[config.mk]
export PLATFORM = asap7
export DESIGN_NAME = rom_byte_streamer
export DESIGN_NICKNAME = d
export VERILOG_FILES = /design/src/rtl/rom_byte_streamer.sv
export SDC_FILE = /design/constraint.sdc
export NUM_CORES = 1
export LEC_CHECK = 0
export BUFFER_PORTS_ARGS = -buffer_cell BUFx2_ASAP7_75t_R
export CAP_MARGIN = 20
export CORE_ASPECT_RATIO = 2
export CORE_MARGIN = 1.5
export CORE_UTILIZATION = 30
export CORNER = TC
export CTS_CLUSTER_SIZE = 12
export DETAILED_ROUTE_END_ITERATION = 10
export HOLD_SLACK_MARGIN = 8.0
export MAX_ROUTING_LAYER = M5
export PLACE_DENSITY_LB_ADDON = 0.1
export SKIP_LAST_GASP = 1
export SYNTH_ARGS = -nofsm -noshare
export SYNTH_HDL_FRONTEND = slang
export SYNTH_SLANG_ARGS = --single-unit
[constraint.sdc]
# times in ps, capacitances in fF
create_clock -name Clk -period 220 [get_ports Clk]
set_input_delay 11 -clock Clk [delete_from_list [all_inputs] [get_ports Clk]]
set_output_delay 11 -clock Clk [all_outputs]
set_load 2 [all_outputs]
[src/rtl/rom_byte_streamer.sv]
// rom_byte_streamer: walks a fixed RAM window [BASE_ADDR, BASE_ADDR+LENGTH) with one-cycle
// latency reads and presents the bytes as a valid/ready stream through a 3-entry FIFO.
// Build macro STREAMER_STOP_ON_NUL_EN: the first 0x00 byte captured ends the stream early.
module rom_byte_streamer #(
    parameter int unsigned ROM_DEPTH = 256,
    parameter int unsigned BASE_ADDR = 0,
    parameter int unsigned LENGTH    = ROM_DEPTH,
    parameter int unsigned ADDR_W    = (ROM_DEPTH > 1) ? $clog2(ROM_DEPTH) : 1
) (
    input  logic              Clk,
    input  logic              Rst,
    input  logic              Start,
    output logic              Busy,
    output logic              Done,
    output logic [ADDR_W-1:0] RamReadAddr,
    output logic              RamReadEnable,
    input  logic [7:0]        RamReadData,
    output logic              OutValid,
    input  logic              OutReady,
    output logic [7:0]        OutData,
    output logic              OutLast,
    output logic [ADDR_W-1:0] OutIndex
);

    typedef enum logic [1:0] {StIdle, StRun, StDrain} state_e;

    localparam logic [ADDR_W-1:0] FirstAddr = ADDR_W'(BASE_ADDR);
    localparam logic [ADDR_W-1:0] LastAddr  = ADDR_W'(BASE_ADDR + LENGTH - 1);
    localparam logic [ADDR_W-1:0] LastIdx   = ADDR_W'(LENGTH - 1);

    if (LENGTH == 0 || BASE_ADDR + LENGTH > ROM_DEPTH) begin : g_cfg_check
        $error("rom_byte_streamer: window BASE_ADDR=%0d LENGTH=%0d does not fit ROM_DEPTH=%0d",
               BASE_ADDR, LENGTH, ROM_DEPTH);
    end

    state_e            state_q, state_d;
    logic [ADDR_W-1:0] addr_q, addr_d;
    logic [ADDR_W-1:0] idx_q, idx_d;
    logic              inflight_q, inflight_d;
    logic              done_q, done_d;
    logic [7:0]        fifo_q [3];
    logic [7:0]        fifo_d [3];
    logic [1:0]        wr_ptr_q, wr_ptr_d;
    logic [1:0]        rd_ptr_q, rd_ptr_d;
    logic [1:0]        count_q, count_d;

    logic issue;
    logic push;
    logic pop;
    logic head_is_nul;

    // Reads are throttled on buffered + in-flight bytes only, so OutReady never reaches issue.
    assign issue = (state_q == StRun) && (({1'b0, count_q} + {2'b00, inflight_q}) < 3'd3);

`ifdef STREAMER_STOP_ON_NUL_EN
    logic nul_seen_q, nul_seen_d;
    logic push_nul;

    // Once the terminating NUL is captured, anything still returning from the RAM is dropped.
    assign push        = inflight_q && !nul_seen_q;
    assign push_nul    = push && (RamReadData == 8'h00);
    // Only the terminating NUL can ever sit in the FIFO, so a zero head is the last byte.
    assign head_is_nul = (OutData == 8'h00);
`else
    assign push        = inflight_q;
    assign head_is_nul = 1'b0;
`endif

    assign OutValid      = (count_q != 2'd0);
    assign OutData       = fifo_q[rd_ptr_q];
    assign OutIndex      = idx_q;
    assign OutLast       = OutValid && ((idx_q == LastIdx) || head_is_nul);
    assign pop           = OutValid && OutReady;
    assign Busy          = (state_q != StIdle);
    assign Done          = done_q;
    assign RamReadAddr   = addr_q;
    assign RamReadEnable = issue;

    // Next-state logic for the sequencer, read address, FIFO and output index.
    always_comb begin
        state_d    = state_q;
        addr_d     = addr_q;
        idx_d      = idx_q;
        inflight_d = issue;
        done_d     = 1'b0;
        fifo_d     = fifo_q;
        wr_ptr_d   = wr_ptr_q;
        rd_ptr_d   = rd_ptr_q;
        count_d    = count_q + 2'(push) - 2'(pop);
`ifdef STREAMER_STOP_ON_NUL_EN
        nul_seen_d = nul_seen_q || push_nul;
`endif

        if (push) begin
            fifo_d[wr_ptr_q] = RamReadData;
            wr_ptr_d         = (wr_ptr_q == 2'd2) ? 2'd0 : wr_ptr_q + 2'd1;
        end
        if (pop) begin
            rd_ptr_d = (rd_ptr_q == 2'd2) ? 2'd0 : rd_ptr_q + 2'd1;
            idx_d    = idx_q + ADDR_W'(1);
        end

        unique case (state_q)
            StIdle: begin
                if (Start) begin
                    state_d = StRun;
                    addr_d  = FirstAddr;
                    idx_d   = '0;
`ifdef STREAMER_STOP_ON_NUL_EN
                    nul_seen_d = 1'b0;
`endif
                end
            end
            StRun: begin
                if (issue) begin
                    // Address holds on the final read; the window never wraps.
                    if (addr_q == LastAddr) begin
                        state_d = StDrain;
                    end else begin
                        addr_d = addr_q + ADDR_W'(1);
                    end
                end
`ifdef STREAMER_STOP_ON_NUL_EN
                if (push_nul) begin
                    state_d = StDrain;
                end
`endif
            end
            StDrain: begin
                if (pop && OutLast) begin
                    state_d = StIdle;
                    done_d  = 1'b1;
                end
            end
            default: state_d = StIdle;
        endcase
    end

    // All state updates; reset flushes the FIFO and in-flight read and returns to idle.
    always_ff @(posedge Clk) begin
        if (Rst) begin
            state_q    <= StIdle;
            addr_q     <= FirstAddr;
            idx_q      <= '0;
            inflight_q <= 1'b0;
            done_q     <= 1'b0;
            fifo_q     <= '{default: 8'h00};
            wr_ptr_q   <= 2'd0;
            rd_ptr_q   <= 2'd0;
            count_q    <= 2'd0;
`ifdef STREAMER_STOP_ON_NUL_EN
            nul_seen_q <= 1'b0;
`endif
        end else begin
            state_q    <= state_d;
            addr_q     <= addr_d;
            idx_q      <= idx_d;
            inflight_q <= inflight_d;
            done_q     <= done_d;
            fifo_q     <= fifo_d;
            wr_ptr_q   <= wr_ptr_d;
            rd_ptr_q   <= rd_ptr_d;
            count_q    <= count_d;
`ifdef STREAMER_STOP_ON_NUL_EN
            nul_seen_q <= nul_seen_d;
`endif
        end
    end

    // A capture into a full FIFO would mean the issue throttle is broken.
    assert property (@(posedge Clk) disable iff (Rst) !(push && !pop && count_q == 2'd3))
        else $error("rom_byte_streamer: FIFO overflow");

endmodule
[asap7_excerpts/config.mk]
# From asap7/config.mk (excerpt)
# The design's config.mk overrides what is set with ?=.
export DONT_USE_CELLS          = *x1p*_ASAP7* *xp*_ASAP7*
export DONT_USE_CELLS          += SDF* ICG*
export PLACE_DENSITY ?= 0.60
export MIN_ROUTING_LAYER       ?= M2
export MIN_CLK_ROUTING_LAYER   ?= M4
export MAX_ROUTING_LAYER       ?= M7
[asap7_excerpts/tech.lef]
# From asap7/lef/asap7_tech_1x_201209.lef (excerpt)
LAYER M1
  TYPE ROUTING ;
  DIRECTION VERTICAL ;
  PITCH 0.036 ;
  WIDTH 0.018 ;
END M1
LAYER M2
  TYPE ROUTING ;
  DIRECTION HORIZONTAL ;
  WIDTH 0.018 ;
  PITCH 0.045 0.036 ;
END M2
LAYER M3
  TYPE ROUTING ;
  DIRECTION VERTICAL ;
  PITCH 0.036 ;
  WIDTH 0.018 ;
END M3
LAYER M4
  TYPE ROUTING ;
  DIRECTION HORIZONTAL ;
  PITCH 0.048 ;
  WIDTH 0.024 ;
END M4
LAYER M5
  TYPE ROUTING ;
  DIRECTION VERTICAL ;
  PITCH 0.048 ;
  WIDTH 0.024 ;
END M5
LAYER M6
  TYPE ROUTING ;
  DIRECTION HORIZONTAL ;
  PITCH 0.064 ;
  WIDTH 0.032 ;
END M6
LAYER M7
  TYPE ROUTING ;
  DIRECTION VERTICAL ;
  PITCH 0.064 ;
  WIDTH 0.032 ;
  TYPE ROUTING ;
  DIRECTION VERTICAL ;
END M7
# From asap7/lef/asap7sc7p5t_28_R_1x_220121a.lef (excerpt)
SITE asap7sc7p5t
  CLASS CORE ;
  SIZE 0.054 BY 0.270 ;
END asap7sc7p5t
[asap7_excerpts/setRC.tcl]
# From asap7/setRC.tcl (excerpt)
# Resistance in kohm and capacitance in fF, per um of wire. Final timing uses extracted values instead.
set_layer_rc -layer M2 -resistance 4.62311E-02 -capacitance 1.84542E-01
set_layer_rc -layer M3 -resistance 3.63251E-02 -capacitance 1.53955E-01
set_layer_rc -layer M4 -resistance 2.03083E-02 -capacitance 1.89434E-01
set_layer_rc -layer M5 -resistance 1.93005E-02 -capacitance 1.71593E-01
set_layer_rc -layer M6 -resistance 1.18619E-02 -capacitance 1.76146E-01
set_layer_rc -layer M7 -resistance 1.25311E-02 -capacitance 1.47030E-01
set_wire_rc -signal -resistance 3.23151E-02 -capacitance 1.73323E-01
set_wire_rc -clock -resistance 5.13971E-02 -capacitance 1.44549E-01
[asap7_excerpts/cells.lib]
/* Parts of the Liberty data used for synthesis and timing (excerpt, values as in the source). It
   holds, for a selection of cell families, the type with the most total area after synthesis of the
   first run. Some cells of the worst setup path after layout of the first run are included. Some of
   that path's arcs have their delay table, in full. The other tables are samples, cut to their
   first index points. All files have the units and conditions of the first. Other cells, attributes
   and tables are omitted. */
/* asap7/lib/NLDM/asap7sc7p5t_INVBUF_RVT_TT_nldm_220122.lib.gz */
library (asap7sc7p5t_INVBUF_RVT_TT_nldm_211120) {
  delay_model : table_lookup;
  capacitive_load_unit (1,ff);
  leakage_power_unit : "1pW";
  time_unit : "1ps";
  voltage_unit : "1V";
  nom_temperature : 25;
  nom_voltage : 0.7;
  operating_conditions (PVT_0P7V_25C) {
    process : 1;
    temperature : 25;
    voltage : 0.7;
  }
  lu_table_template (delay_template_7x7_x1) {
    variable_1 : input_net_transition;
    variable_2 : total_output_net_capacitance;
  }
  cell (BUFx3_ASAP7_75t_R) {
    area : 0.08748;
    pin (Y) {
      direction : output;
      function : "A";
      timing () {
        related_pin : "A";
        timing_sense : positive_unate;
        timing_type : combinational;
        cell_rise (delay_template_7x7_x1) {
          index_1 ("5, 10, 20, 40, 80, 160, 320");
          index_2 ("1.44, 2.88, 5.76, 11.52, 23.04, 46.08, 92.16");
          values ( \
            "15.3359, 17.743, 21.9643, 29.8402, 45.2127, 75.7325, 136.685", \
            "17.108, 19.5031, 23.7218, 31.6066, 46.9681, 77.5072, 138.462", \
            "20.3993, 22.7706, 26.961, 34.7612, 50.1283, 80.6707, 141.619", \
            "25.6271, 28.069, 32.3295, 40.228, 55.5787, 85.9752, 146.954", \
            "32.6833, 35.2581, 39.5581, 47.4627, 62.842, 93.3083, 154.336", \
            "41.9449, 44.8229, 49.3642, 57.2867, 72.6131, 103.187, 164.469", \
            "53.6869, 56.99, 62.0785, 70.2437, 85.4655, 115.86, 176.886" \
          );
        }
      }
    }
    pin (A) {
      direction : input;
      capacitance : 0.62959;
    }
  }
  cell (INVx1_ASAP7_75t_R) {
    area : 0.04374;
    pin (Y) {
      direction : output;
      function : "!A";
      timing () {
        related_pin : "A";
        timing_sense : negative_unate;
        timing_type : combinational;
        cell_rise (delay_template_7x7_x1) {
          index_1 ("5, 10, 20, 40, 80, 160, 320");
          index_2 ("0.72, 1.44, 2.88, 5.76, 11.52, 23.04, 46.08");
          values ( \
            "6.90715, 9.84125, 15.5755, 26.9756, 49.6911, 95.0852, 185.841", \
            "8.69936, 11.6159, 17.3129, 28.738, 51.4415, 96.774, 187.526", \
            "11.5932, 15.2686, 21.1646, 32.4575, 55.0418, 100.506, 191.151", \
            "15.6899, 20.6986, 28.2361, 39.9619, 62.513, 107.798, 198.791", \
            "21.0838, 28.1233, 38.7407, 54.3196, 77.9532, 123.03, 213.516", \
            "28.5652, 38.3047, 53.061, 74.7708, 106.1, 154.007, 243.749", \
            "38.8422, 52.0426, 72.259, 102.852, 146.785, 210.057, 305.864" \
          );
        }
      }
    }
    pin (A) {
      direction : input;
      capacitance : 0.619928;
    }
  }
}
/* asap7/lib/NLDM/asap7sc7p5t_OA_RVT_TT_nldm_211120.lib.gz */
library (asap7sc7p5t_OA_RVT_TT_nldm_211120) {
  cell (OA211x2_ASAP7_75t_R) {
    area : 0.11664;
    leakage_power () {
      value : 158.446;
    }
    pin (Y) {
      direction : output;
      function : "(A1 * B * C) + (A2 * B * C)";
    }
    pin (A1) {
      direction : input;
      capacitance : 0.488092;
    }
    pin (A2) {
      direction : input;
      capacitance : 0.516908;
    }
    pin (B) {
      direction : input;
      capacitance : 0.393812;
    }
    pin (C) {
      direction : input;
      capacitance : 0.404454;
    }
  }
}
/* asap7/lib/NLDM/asap7sc7p5t_SEQ_RVT_TT_nldm_220123.lib */
library (asap7sc7p5t_SEQ_RVT_TT_nldm_220123) {
  power_lut_template (passive_power_template_7x1) {
    variable_1 : input_transition_time;
  }
  cell (DFFHQNx1_ASAP7_75t_R) {
    area : 0.2916;
    leakage_power () {
      value : 229.737;
    }
    pin (QN) {
      direction : output;
      function : "IQN";
    }
    pin (CLK) {
      direction : input;
      capacitance : 0.474736;
      internal_power () {
        when : "(!D * !QN)";
        fall_power (passive_power_template_7x1) {
          index_1 ("5, 10, 20");
          values ( \
            "0.573837, 0.570405, 0.564506" \
          );
        }
      }
    }
    pin (D) {
      direction : input;
      capacitance : 0.558822;
    }
    ff (IQN,IQNN) {
      clocked_on : "CLK";
      next_state : "!D";
    }
  }
}
/* asap7/lib/NLDM/asap7sc7p5t_SIMPLE_RVT_TT_nldm_211120.lib.gz */
library (asap7sc7p5t_SIMPLE_RVT_TT_nldm_211120) {
  lu_table_template (delay_template_7x7_x1) {
    variable_1 : input_net_transition;
    variable_2 : total_output_net_capacitance;
  }
  cell (NAND2x1_ASAP7_75t_R) {
    area : 0.08748;
    leakage_power () {
      value : 91.2355;
    }
    pin (Y) {
      direction : output;
      function : "(!A) + (!B)";
    }
    pin (A) {
      direction : input;
      capacitance : 0.990183;
    }
    pin (B) {
      direction : input;
      capacitance : 0.990331;
    }
  }
  cell (OR3x1_ASAP7_75t_R) {
    area : 0.08748;
    leakage_power () {
      value : 98.7865;
    }
    pin (Y) {
      direction : output;
      function : "(A) + (B) + (C)";
    }
    pin (A) {
      direction : input;
      capacitance : 0.591509;
    }
    pin (B) {
      direction : input;
      capacitance : 0.553062;
    }
    pin (C) {
      direction : input;
      capacitance : 0.553348;
    }
  }
  cell (OR4x1_ASAP7_75t_R) {
    area : 0.10206;
    pin (Y) {
      direction : output;
      function : "(A) + (B) + (C) + (D)";
      timing () {
        related_pin : "C";
        timing_sense : positive_unate;
        timing_type : combinational;
        cell_fall (delay_template_7x7_x1) {
          index_1 ("5, 10, 20, 40, 80, 160, 320");
          index_2 ("0.72, 1.44, 2.88, 5.76, 11.52, 23.04, 46.08");
          values ( \
            "35.9731, 40.037, 46.6531, 57.6871, 77.3839, 115.103, 189.812", \
            "37.0221, 41.0928, 47.6996, 58.7343, 78.4318, 116.153, 190.878", \
            "39.0437, 43.1296, 49.7185, 60.7637, 80.4681, 118.192, 192.902", \
            "42.902, 46.9748, 53.553, 64.5761, 84.3151, 121.999, 196.723", \
            "48.9047, 53.1594, 59.9944, 71.2785, 91.1183, 128.847, 203.599", \
            "57.799, 62.252, 69.3914, 80.9664, 101.113, 139.253, 214.079", \
            "72.4638, 77.395, 85.0351, 97.0847, 117.632, 155.857, 231.049" \
          );
        }
      }
    }
    pin (A) {
      direction : input;
      capacitance : 0.596175;
    }
    pin (B) {
      direction : input;
      capacitance : 0.551855;
    }
    pin (C) {
      direction : input;
      capacitance : 0.547777;
    }
    pin (D) {
      direction : input;
      capacitance : 0.567232;
    }
  }
}
## Yosys cells after proc, flatten, opt, wreduce, memory -nomap -nowiden

Cells that the tools add are included.

| operators by class | value |
|---|---|
| bitwise gates (word level) | 3 |
| magnitude comparators | 4 |
| equality and inequality tests | 11 |
| reductions and logical operators | 12 |
| $add $sub $neg | 7 |
| muxes and demuxes | 21 |

Operators with widths:

| kind | number |
|---|---|
| 8-bit 2-to-1 mux | 9 |
| 24-bit bitwise mux | 1 |
| 8-bit by 1-bit adder with 8-bit output (second input constant) | 2 |
| 8-bit binary-select mux with 2-bit select | 1 |
| 8-bit demux with 2-bit select | 1 |
| 8-bit == test (second input constant) | 2 |
| 8-bit case mux with 2 select lines | 1 |
| 2-bit 2-to-1 mux | 6 |
| 2-bit inequality test (second input constant) | 4 |
| 4-bit AND reduction | 2 |
| 2-bit == test (second input constant) | 3 |
| 3-bit >= comparator (second input constant) | 2 |
| 2-bit NOT with 3-bit output | 2 |
| 2-bit case mux with 3 select lines | 1 |
| 2-bit nonzero test | 3 |
| 1-bit logical AND | 5 |
| 2-bit by 1-bit adder with 2-bit output (second input constant) | 2 |
| 2-bit by 1-bit adder with 3-bit output | 1 |
| 3-bit by 1-bit less-than comparator with 1-bit output (second input constant) | 1 |
| 3-bit by 2-bit less-than comparator with 1-bit output (second input constant) | 1 |
| 2-bit by 1-bit adder with 2-bit output | 1 |
| 2-bit by 1-bit == test with 1-bit output (second input constant) | 1 |
| 2-bit zero test | 1 |
| 2-bit by 1-bit inequality test with 1-bit output (second input constant) | 1 |
| other kinds (4) | 4 |

| word-level totals | value |
|---|---|
| word-level logic and storage cells | 69 |
| register bits | 50 |
| bits of input ports | 12 |
| output and inout bits | 29 |

## Logic depth before layout (Yosys ltp)

Gate-level depths: netlist of the first run.

| depth | value |
|---|---|
| depth after elaboration | 6 |
| mapped depth | 6 |
| mapped depth without buffers | 4 |

## Worst setup path before layout of the first run

Ideal clock, no wire load.

| path | value |
|---|---|
| path kind | register to register |
| start | register state_q[1] |
| end | register addr_q[4] (netlist: RamReadAddr[4]) |
| slack | -4.4 ps |
| arrival | 204.2 ps |
| path buffers | 0 |
| stages on the path, launching flop included | 5 |
| clock period less this slack | 224.4 ps |
| required time | 199.8 ps |
| setup time | 20.2 ps |
| cell sequence | DFFHQNx1 > INVx1 > AOI221x1 > NAND2x1 > OA211x2 |

| on the way | value |
|---|---|
| cells in the longest elaborated chain, start to end | 4 |
| elaborated cells on any way between the ends | 9 |
| classes of those cells | 4 x eq/ne; 1 x mux; 4 x reduce/logical |

Ends and longest elaborated chain:

| item | RTL line | RTL |
|---|---|---|
| start, declared | 36 | `state_e state_q, state_d;` |
| start signal, assigned | 142 | `state_q <= StIdle;` |
| start signal, assigned | 155 | `state_q <= state_d;` |
| 2-bit by 1-bit == test with 1-bit output | 53, 103 |  |
| 1-bit logical AND | 53 | `assign issue = (state_q == StRun) && (({1'b0, count_q} + {2'b00, inflight_q}) < 3'd3);` |
| 2-bit inequality test (no source line) | -- |  |
| 4-bit AND reduction (no source line) | -- |  |
| end signal, assigned | 143 | `addr_q <= FirstAddr;` |
| end signal, assigned | 156 | `addr_q <= addr_d;` |
| end, declared | 37 | `logic [ADDR_W-1:0] addr_q, addr_d;` |

Parallel ways exist; a longest one is shown, timed or not.
A chain may end at the register's enable or synchronous reset.

## Worst setup path in the final report of the first run

| path | value |
|---|---|
| start | register idx_q[0] (netlist: OutIndex[0]) |
| end | output OutLast |

| on the way | value |
|---|---|
| cells in the longest elaborated chain, start to end | 2 |

Ends and longest elaborated chain:

| item | RTL line | RTL |
|---|---|---|
| start, declared | 38 | `logic [ADDR_W-1:0] idx_q, idx_d;` |
| start signal, assigned | 157 | `idx_q <= idx_d;` |
| 8-bit == test | 72 | `assign OutLast = OutValid && ((idx_q == LastIdx) \|\| head_is_nul);` |
| 1-bit logical AND | 72 |  |
| end, declared | 21 | `output logic OutLast,` |

Every way passes these cells.

## Use of the excerpt's cells after synthesis of the first run

Instances and area:

| library cell | number | total area (um2) |
|---|---|---|
| DFFHQNx1 | 50 | 14.580 |
| OA211x2 | 32 | 3.732 |
| NAND2x1 | 30 | 2.624 |
| OR3x1 | 17 | 1.487 |
| INVx1 | 31 | 1.356 |
| OR4x1 | 8 | 0.816 |
| BUFx3 | 6 | 0.525 |
| other types (21) | 112 | 11.606 |
| all cells | 286 | 36.727 |

## Worst setup path after layout of the first run, arc by arc

With extracted wires. A load is pins plus wire; the timer also models wire resistance, so a delay can differ from the table's value at that load.

| launch | value |
|---|---|
| path kind | register to output |
| launch clock arrival | 57.5 ps |

Arcs:

| library cell | arc | edge in and out | wire delay to the input (ps) | slew at the input (ps) | load (fF) | arc delay (ps) |
|---|---|---|---|---|---|---|
| DFFHQNx1 | CLK to QN | rise to fall | 0.0 | 26.6 | 2.05 | 60.9 |
| OR4x1 | A to Y | fall to fall | 0.2 | 29.9 | 1.58 | 42.3 |
| OR4x1 | C to Y | fall to fall | 0.2 | 20.5 | 1.54 | 43.6 |
| INVx1 | A to Y | fall to rise | 0.2 | 20.2 | 0.69 | 11.4 |
| BUFx3 | A to Y | rise to rise | 0.0 | 12.1 | 2.23 | 19.0 |

| at the end point | value |
|---|---|
| arrival | 235.7 ps |
| required time | 209.0 ps |
| slack | -26.7 ps |

==> results_dict.tcl, run 1 <==
set metrics [dict create \
    grt_max_degree 31 \
    fill_cells 668 \
    dieArea_um2 201.8 \
    finalMaxSlewViolations 0 \
    hold_path.class "in -> reg" \
    first_pass_iters 2 \
    wl_m3_um 468 \
    nets 401 \
    critical_path.slowest_cell "DFFHQNx1" \
    io_pins 41 \
    ant_nets 0 \
    grt_first_pass_wirelength_um 1317 \
    critPathBufInv 2 \
    vias_per_cell 5.569 \
    dpl_cell_area_um2 44.66 \
    min_period_ps 246.7 \
    fmax_mhz 4054 \
    fin_skew_ps 4.423 \
    pwr_density_cell_nw_per_um2 10630 \
    wl_m2_um 293 \
    wl_per_cell_um 1.635 \
    drive_above_1_share_pct 51.28 \
    syn_to_final_growth_pct 34.26 \
    finalWorstSetupSlack_ps -26.67 \
    path_max_fanout 3 \
    grt.total_usage_pct 6.744 \
    cts_tree "done" \
    n_antenna_cell 0 \
    regToRegSetupSlack_ps -2 \
    vias 2807 \
    p_leak_nw 51.69 \
    tns_ps -211.1 \
    violations "setup timing" \
    wirelength_um 824 \
    hold_viol_final 0 \
    peakVddDrop_uv 4068 \
    syn_area_um2 36.73 \
    maxCapViolations 0 \
    drt_iter0_markers 25 \
    yosys_register_bits 50 \
    numPortBuffers 40 \
    cp.depth 4 \
    ys_seq_area_share_pct 39.70 \
    die_y_um 18.65 \
    synthDistinctLibCells 28 \
    hold_depth 4 \
    cts.sinks 50 \
    cpPeakStageDelay_ps 61 \
    syn_area_per_cell_um2 0.1284 \
    relSlewSlack_pct 79.00 \
    grt_pass1_vias 2803 \
    htree_num_levels 2 \
    grt-ovfl-total 0 \
    coreArea_um2 119.7 \
    finalCritPeriodShare_pct 112.1 \
    tightest_slew_ps 67.21 \
    cp-end-kind "output pin" \
    syn-instance-count 286 \
    worstPathRequired_ps 209 \
    ff2ff_path_depth 5 \
    row_count 57 \
    finalSetupViolations 12 \
    synth-warning-count 1 \
    drc_errors 0 \
    cp-start-kind "flip-flop" \
    cts_root_buf "BUFx4" \
    path_common_cell "OR4x1" \
    final_cell_mix "BUFx2, BUFx3, DFFHQNx1" \
    layout_commonest_cell "BUFx2" \
    wl_m4_um 35 \
    numCtsBuffers 5 \
    place_hpwl_um 623.1 \
    insertion_delay_ps 59 \
    start_util_pct 30.69 \
    place_congestion 0.5423 \
    path_delay_family "simple AND/OR/NAND/NOR gates" \
    rsz0062_at_grt "true" \
    cp_data_arrival_time_ps 236 \
    final_cell_area_um2 49.31 \
    die_w_um 10.82 \
    cp_cell_sequence "OR4x1 -> OR4x1 -> INVx1 -> BUFx3" \
    clk_path_buf_depth 2 \
    status "complete, but fails checks" \
    syn_nets 298 \
    critPathKind "reg -> out" \
    path_clk_slew_ps 29 \
]
==> per-stage QoR <==
step	total power (W)	hold slack, ps	setup WS [ps]	util, %	instances
finish	0.0005243	14.83	-26.67	41.20	504
global route	0.0005410	13.60	-37.41	41.20	504
CTS	0.0005244	13.84	-33.19	40.30	496
detailed placement	0.0003624	38.49	-4.521	37.32	456
global placement	0.0003625	39.19	0.3626	37.32	456
floorplan	0.0003415	30.40	1.694	-	286
==> flip-flops by register name, indices dropped and copies added (netlist names) <==
| signal | flops |
|---|---|
| inflight_q | 1 |
| RamReadAddr | 8 |
| Done | 1 |
| wr_ptr_q | 2 |
| count_q | 2 |
| fifo_q | 24 |
| OutIndex | 8 |
| state_q | 2 |
| rd_ptr_q | 2 |
==> timing repair <==
item                                    CTS  global route
gates cloned                              0             0
hold endpoints to repair                 30             0
setup buffers                            10             8
hold buffers                             23             0
pin swaps                                 7             7
resized for setup                        10            14
endpoints found under the setup margin   14            15
==> cells by family after synthesis <==
group | count (synthesis) | share of synthesized area, %
compound gates | 75 | 23.34
xor+xnor | 4 | 1.826
buf+inv | 51 | 8.813
flops | 50 | 39.70
simple gates | 106 | 26.32
==> layer usage <==
layer	GRT usage, %	part of all wire, %	up-vias
M6	-	0	0
M5	1.674	3.4	0
M1	-	-	1186
M4	1.172	4.2	23
M3	12.21	57	94
M7	-	0	-
M2	9.631	36	1504
==> worst min-delay path: stages <==
cell and delay (ps):
BUFx2 15, BUFx2 19, OA211x2 31, OA21x2 17
==> path summary, 6_finish.rpt <==
kind | to | start
setup / recovery | OutLast | OutIndex[0]
setup reg to reg | state_q[1] | OutIndex[0]
hold reg to reg | OutIndex[4] | OutIndex[3]
hold / removal | state_q[0] | Start
==> synthesized netlist by cell type, drive strengths merged <==
| library cell | count | area (µm²) |
|---|---|---|
| OA21 | 6 | 0.6124 |
| AND3 | 10 | 0.8748 |
| OR5 | 3 | 0.3499 |
| NOR2 | 9 | 0.7873 |
| AND2 | 16 | 1.400 |
| OR3 | 17 | 1.487 |
| INV | 31 | 1.356 |
| AND4 | 5 | 0.5103 |
| OAI21 | 16 | 1.866 |
| AO32 | 1 | 0.1312 |
| AO31 | 1 | 0.2333 |
| OR4 | 8 | 0.8165 |
| AO221 | 1 | 0.1458 |
| XNOR2 | 4 | 0.6707 |
| AOI221 | 2 | 0.4082 |
| AOI21 | 1 | 0.1166 |
| AO21 | 15 | 1.327 |
| DFFHQN | 50 | 14.58 |
| NAND2 | 32 | 2.916 |
| OA211 | 32 | 3.732 |
| BUF | 20 | 1.881 |
| OR2 | 6 | 0.5249 |
==> layout make-up <==
cell class | instances | area, µm² | share of cell area (%)
inverter | 31 | 1.385 | 2.809
multi-input combinational | 185 | 19.06 | 38.65
tap | 114 | 3.324 | 6.742
clock buffer | 8 | 0.9040 | 1.833
timing repair buffer | 116 | 10.02 | 20.31
sequential | 50 | 14.62 | 29.66
==> where the power goes <==
part / switching (W) / leakage [nW] / internal (W)
clock: 0.0000872 / 1.11 / 0.0000732
combinational: 0.0000377 / 39.4 / 0.0000456
sequential: 0.00000473 / 11.2 / 0.000276
total: 0.000130 / 51.7 / 0.000395
Power figures use the tool's default switching activity.
==> inputs of run 2 (changes only) <==
- RECOVER_POWER: unset -> 50
- SKIP_CTS_REPAIR_TIMING: unset -> 1
==> run 2 against run 1 <==
Against the previous run: non-clock buffer count is 8 lower; final area decreased by 1.4%; cell count shrank 1.6%; sequential cell count unchanged; utilization shrank 0.60 points; critical endpoint unchanged; sequential power about the same; worst setup slack got worse by 4.3 ps; the flow still finishes with violations (setup timing); largest cell class unchanged; maximum frequency is 1.7% lower.
==> results_dict.tcl, run 2 (synthesis results as in run 1) <==
set metrics [dict create \
    status "complete, but fails checks" \
    violations "setup timing" \
    drt_iter0_markers 23 \
    largest_reg_flops 24 \
    grt-ovfl-total 0 \
    vias 2748 \
    peakVddDrop_uv 3885 \
    wirelength_um 819 \
    layout_commonest_cell "BUFx2" \
    row_count 57 \
    grt.total_usage_pct 6.585 \
    finalWorstSetupSlack_ps -31.02 \
    start_util_pct 30.69 \
    numPortBuffers 40 \
    io_pins 41 \
    clk_path_buf_depth 2 \
    rsz0062_at_grt "true" \
    insertion_delay_ps 58 \
    fill_cells 667 \
    maxCapViolations 0 \
    cp-start-kind "flip-flop" \
    cp_data_arrival_time_ps 240 \
    place_congestion 0.5423 \
    min_period_ps 251.0 \
    wl_per_cell_um 1.651 \
    cts.sinks 50 \
    pwr_density_cell_nw_per_um2 10730 \
    first_pass_iters 3 \
    fin_cells 496 \
    rr_startpoint "OutIndex[0]" \
    ant_nets 0 \
    finalSetupViolations 11 \
    nets 393 \
    final_cell_mix "BUFx2, DFFHQNx1, BUFx3" \
    timing.rr.end "state_q[1]" \
    critPathKind "reg -> out" \
    whs_ps 15.23 \
    cts_root_buf "BUFx4" \
    fin_skew_ps 3.620 \
    coreArea_um2 119.7 \
    ff2ff_path_depth 5 \
    cts_tree "done" \
    drive_above_1_share_pct 50.00 \
    htree_num_levels 2 \
    finalMaxSlewViolations 0 \
    hold_start "Start" \
    fmax_mhz 3984 \
    critPathLaunch "OutIndex[0]" \
    regToRegSetupSlack_ps -7 \
    grt_first_pass_wirelength_um 1271 \
    grt_pass1_vias 2630 \
    relSlewSlack_pct 79.22 \
    place_hpwl_um 623.1 \
    p_leak_nw 50.06 \
    hold_path.class "in -> reg" \
    tns_ps -243.7 \
    finalCritPeriodShare_pct 114.1 \
    cp-end-kind "output pin" \
    tightest_slew_ps 66.49 \
    path_max_fanout 3 \
    die_y_um 18.65 \
    post-place-cells 456 \
    grt_max_degree 31 \
    top_register "fifo_q" \
    numCtsBuffers 5 \
    vias_per_cell 5.540 \
    hold_depth 4 \
    hold_viol_final 0 \
    drc_errors 0 \
    die_w_um 10.82 \
    n_antenna_cell 0 \
    dieArea_um2 201.8 \
    path_clk_slew_ps 29 \
    worstPathRequired_ps 209 \
    min_to "state_q[0]" \
    syn_to_final_growth_pct 32.31 \
]
run 2: cell count changes in the layout (fill, tap and decap cells not counted):
cell / previous run / this run
BUFx4f: 1 / 2
BUFx2: 54 / 60
AND2x2: 16 / 13
AND2x4: 0 / 3
AO21x2: 2 / 1
BUFx6f: 11 / 9
AO21x1: 13 / 14
BUFx3: 52 / 39
run 2: worst max-delay path by stage:
stage | endpoint | cells past startpoint
final | OutLast | 4
after global routing | OutLast | 4
after CTS | RamReadEnable | 4
after detailed placement | RamReadAddr[1] | 5
after global placement | OutIndex[6] | 4
after floorplan | RamReadAddr[4] | 4
run 2: metrics by stage:
stage / setup WS, ps / util (%) / power (W) / cell area [µm²]
2_1_floorplan: 1.694 / - / 0.0003415 / 36.74
3_3_place_gp: 0.3626 / 37.32 / 0.0003625 / 44.66
3_5_place_dp: -4.521 / 37.32 / 0.0003624 / 44.66
4_1_cts: -48.45 / 38.07 / 0.0005156 / 45.56
5_1_grt: -40.69 / 40.61 / 0.0005389 / 48.60
6_report: -31.02 / 40.61 / 0.0005215 / 48.60
run 2: metal layers:
metal	vias up	wire, µm	track usage [%]
M5	0	30	2.057
M3	98	459	11.55
M7	-	0	-
M4	23	38	1.172
M2	1457	290	9.445
M1	1170	-	-
M6	0	0	-
run 2: worst max-delay path, cell delays in order, from the launching register on:
cell and delay, ps:
DFFHQNx1 61, OR4x1 46, OR4x1 44, INVx1 12
BUFx3 19
run 2: layout make-up:
class                   count  area, µm²  area share (%)
inverters                  31      1.385           2.850
multi-input cells         185      19.22           39.54
repair buffers            108      9.142           18.81
flip-flops and latches     50      14.62           30.09
well taps                 114      3.324           6.841
clock buffers               8     0.9040           1.860
run 2: power breakdown:
part	internal (W)	switching [W]
clock network	0.0000732	0.0000863
logic	0.0000439	0.0000369
registers	0.000276	0.00000523
total	0.000393	0.000128
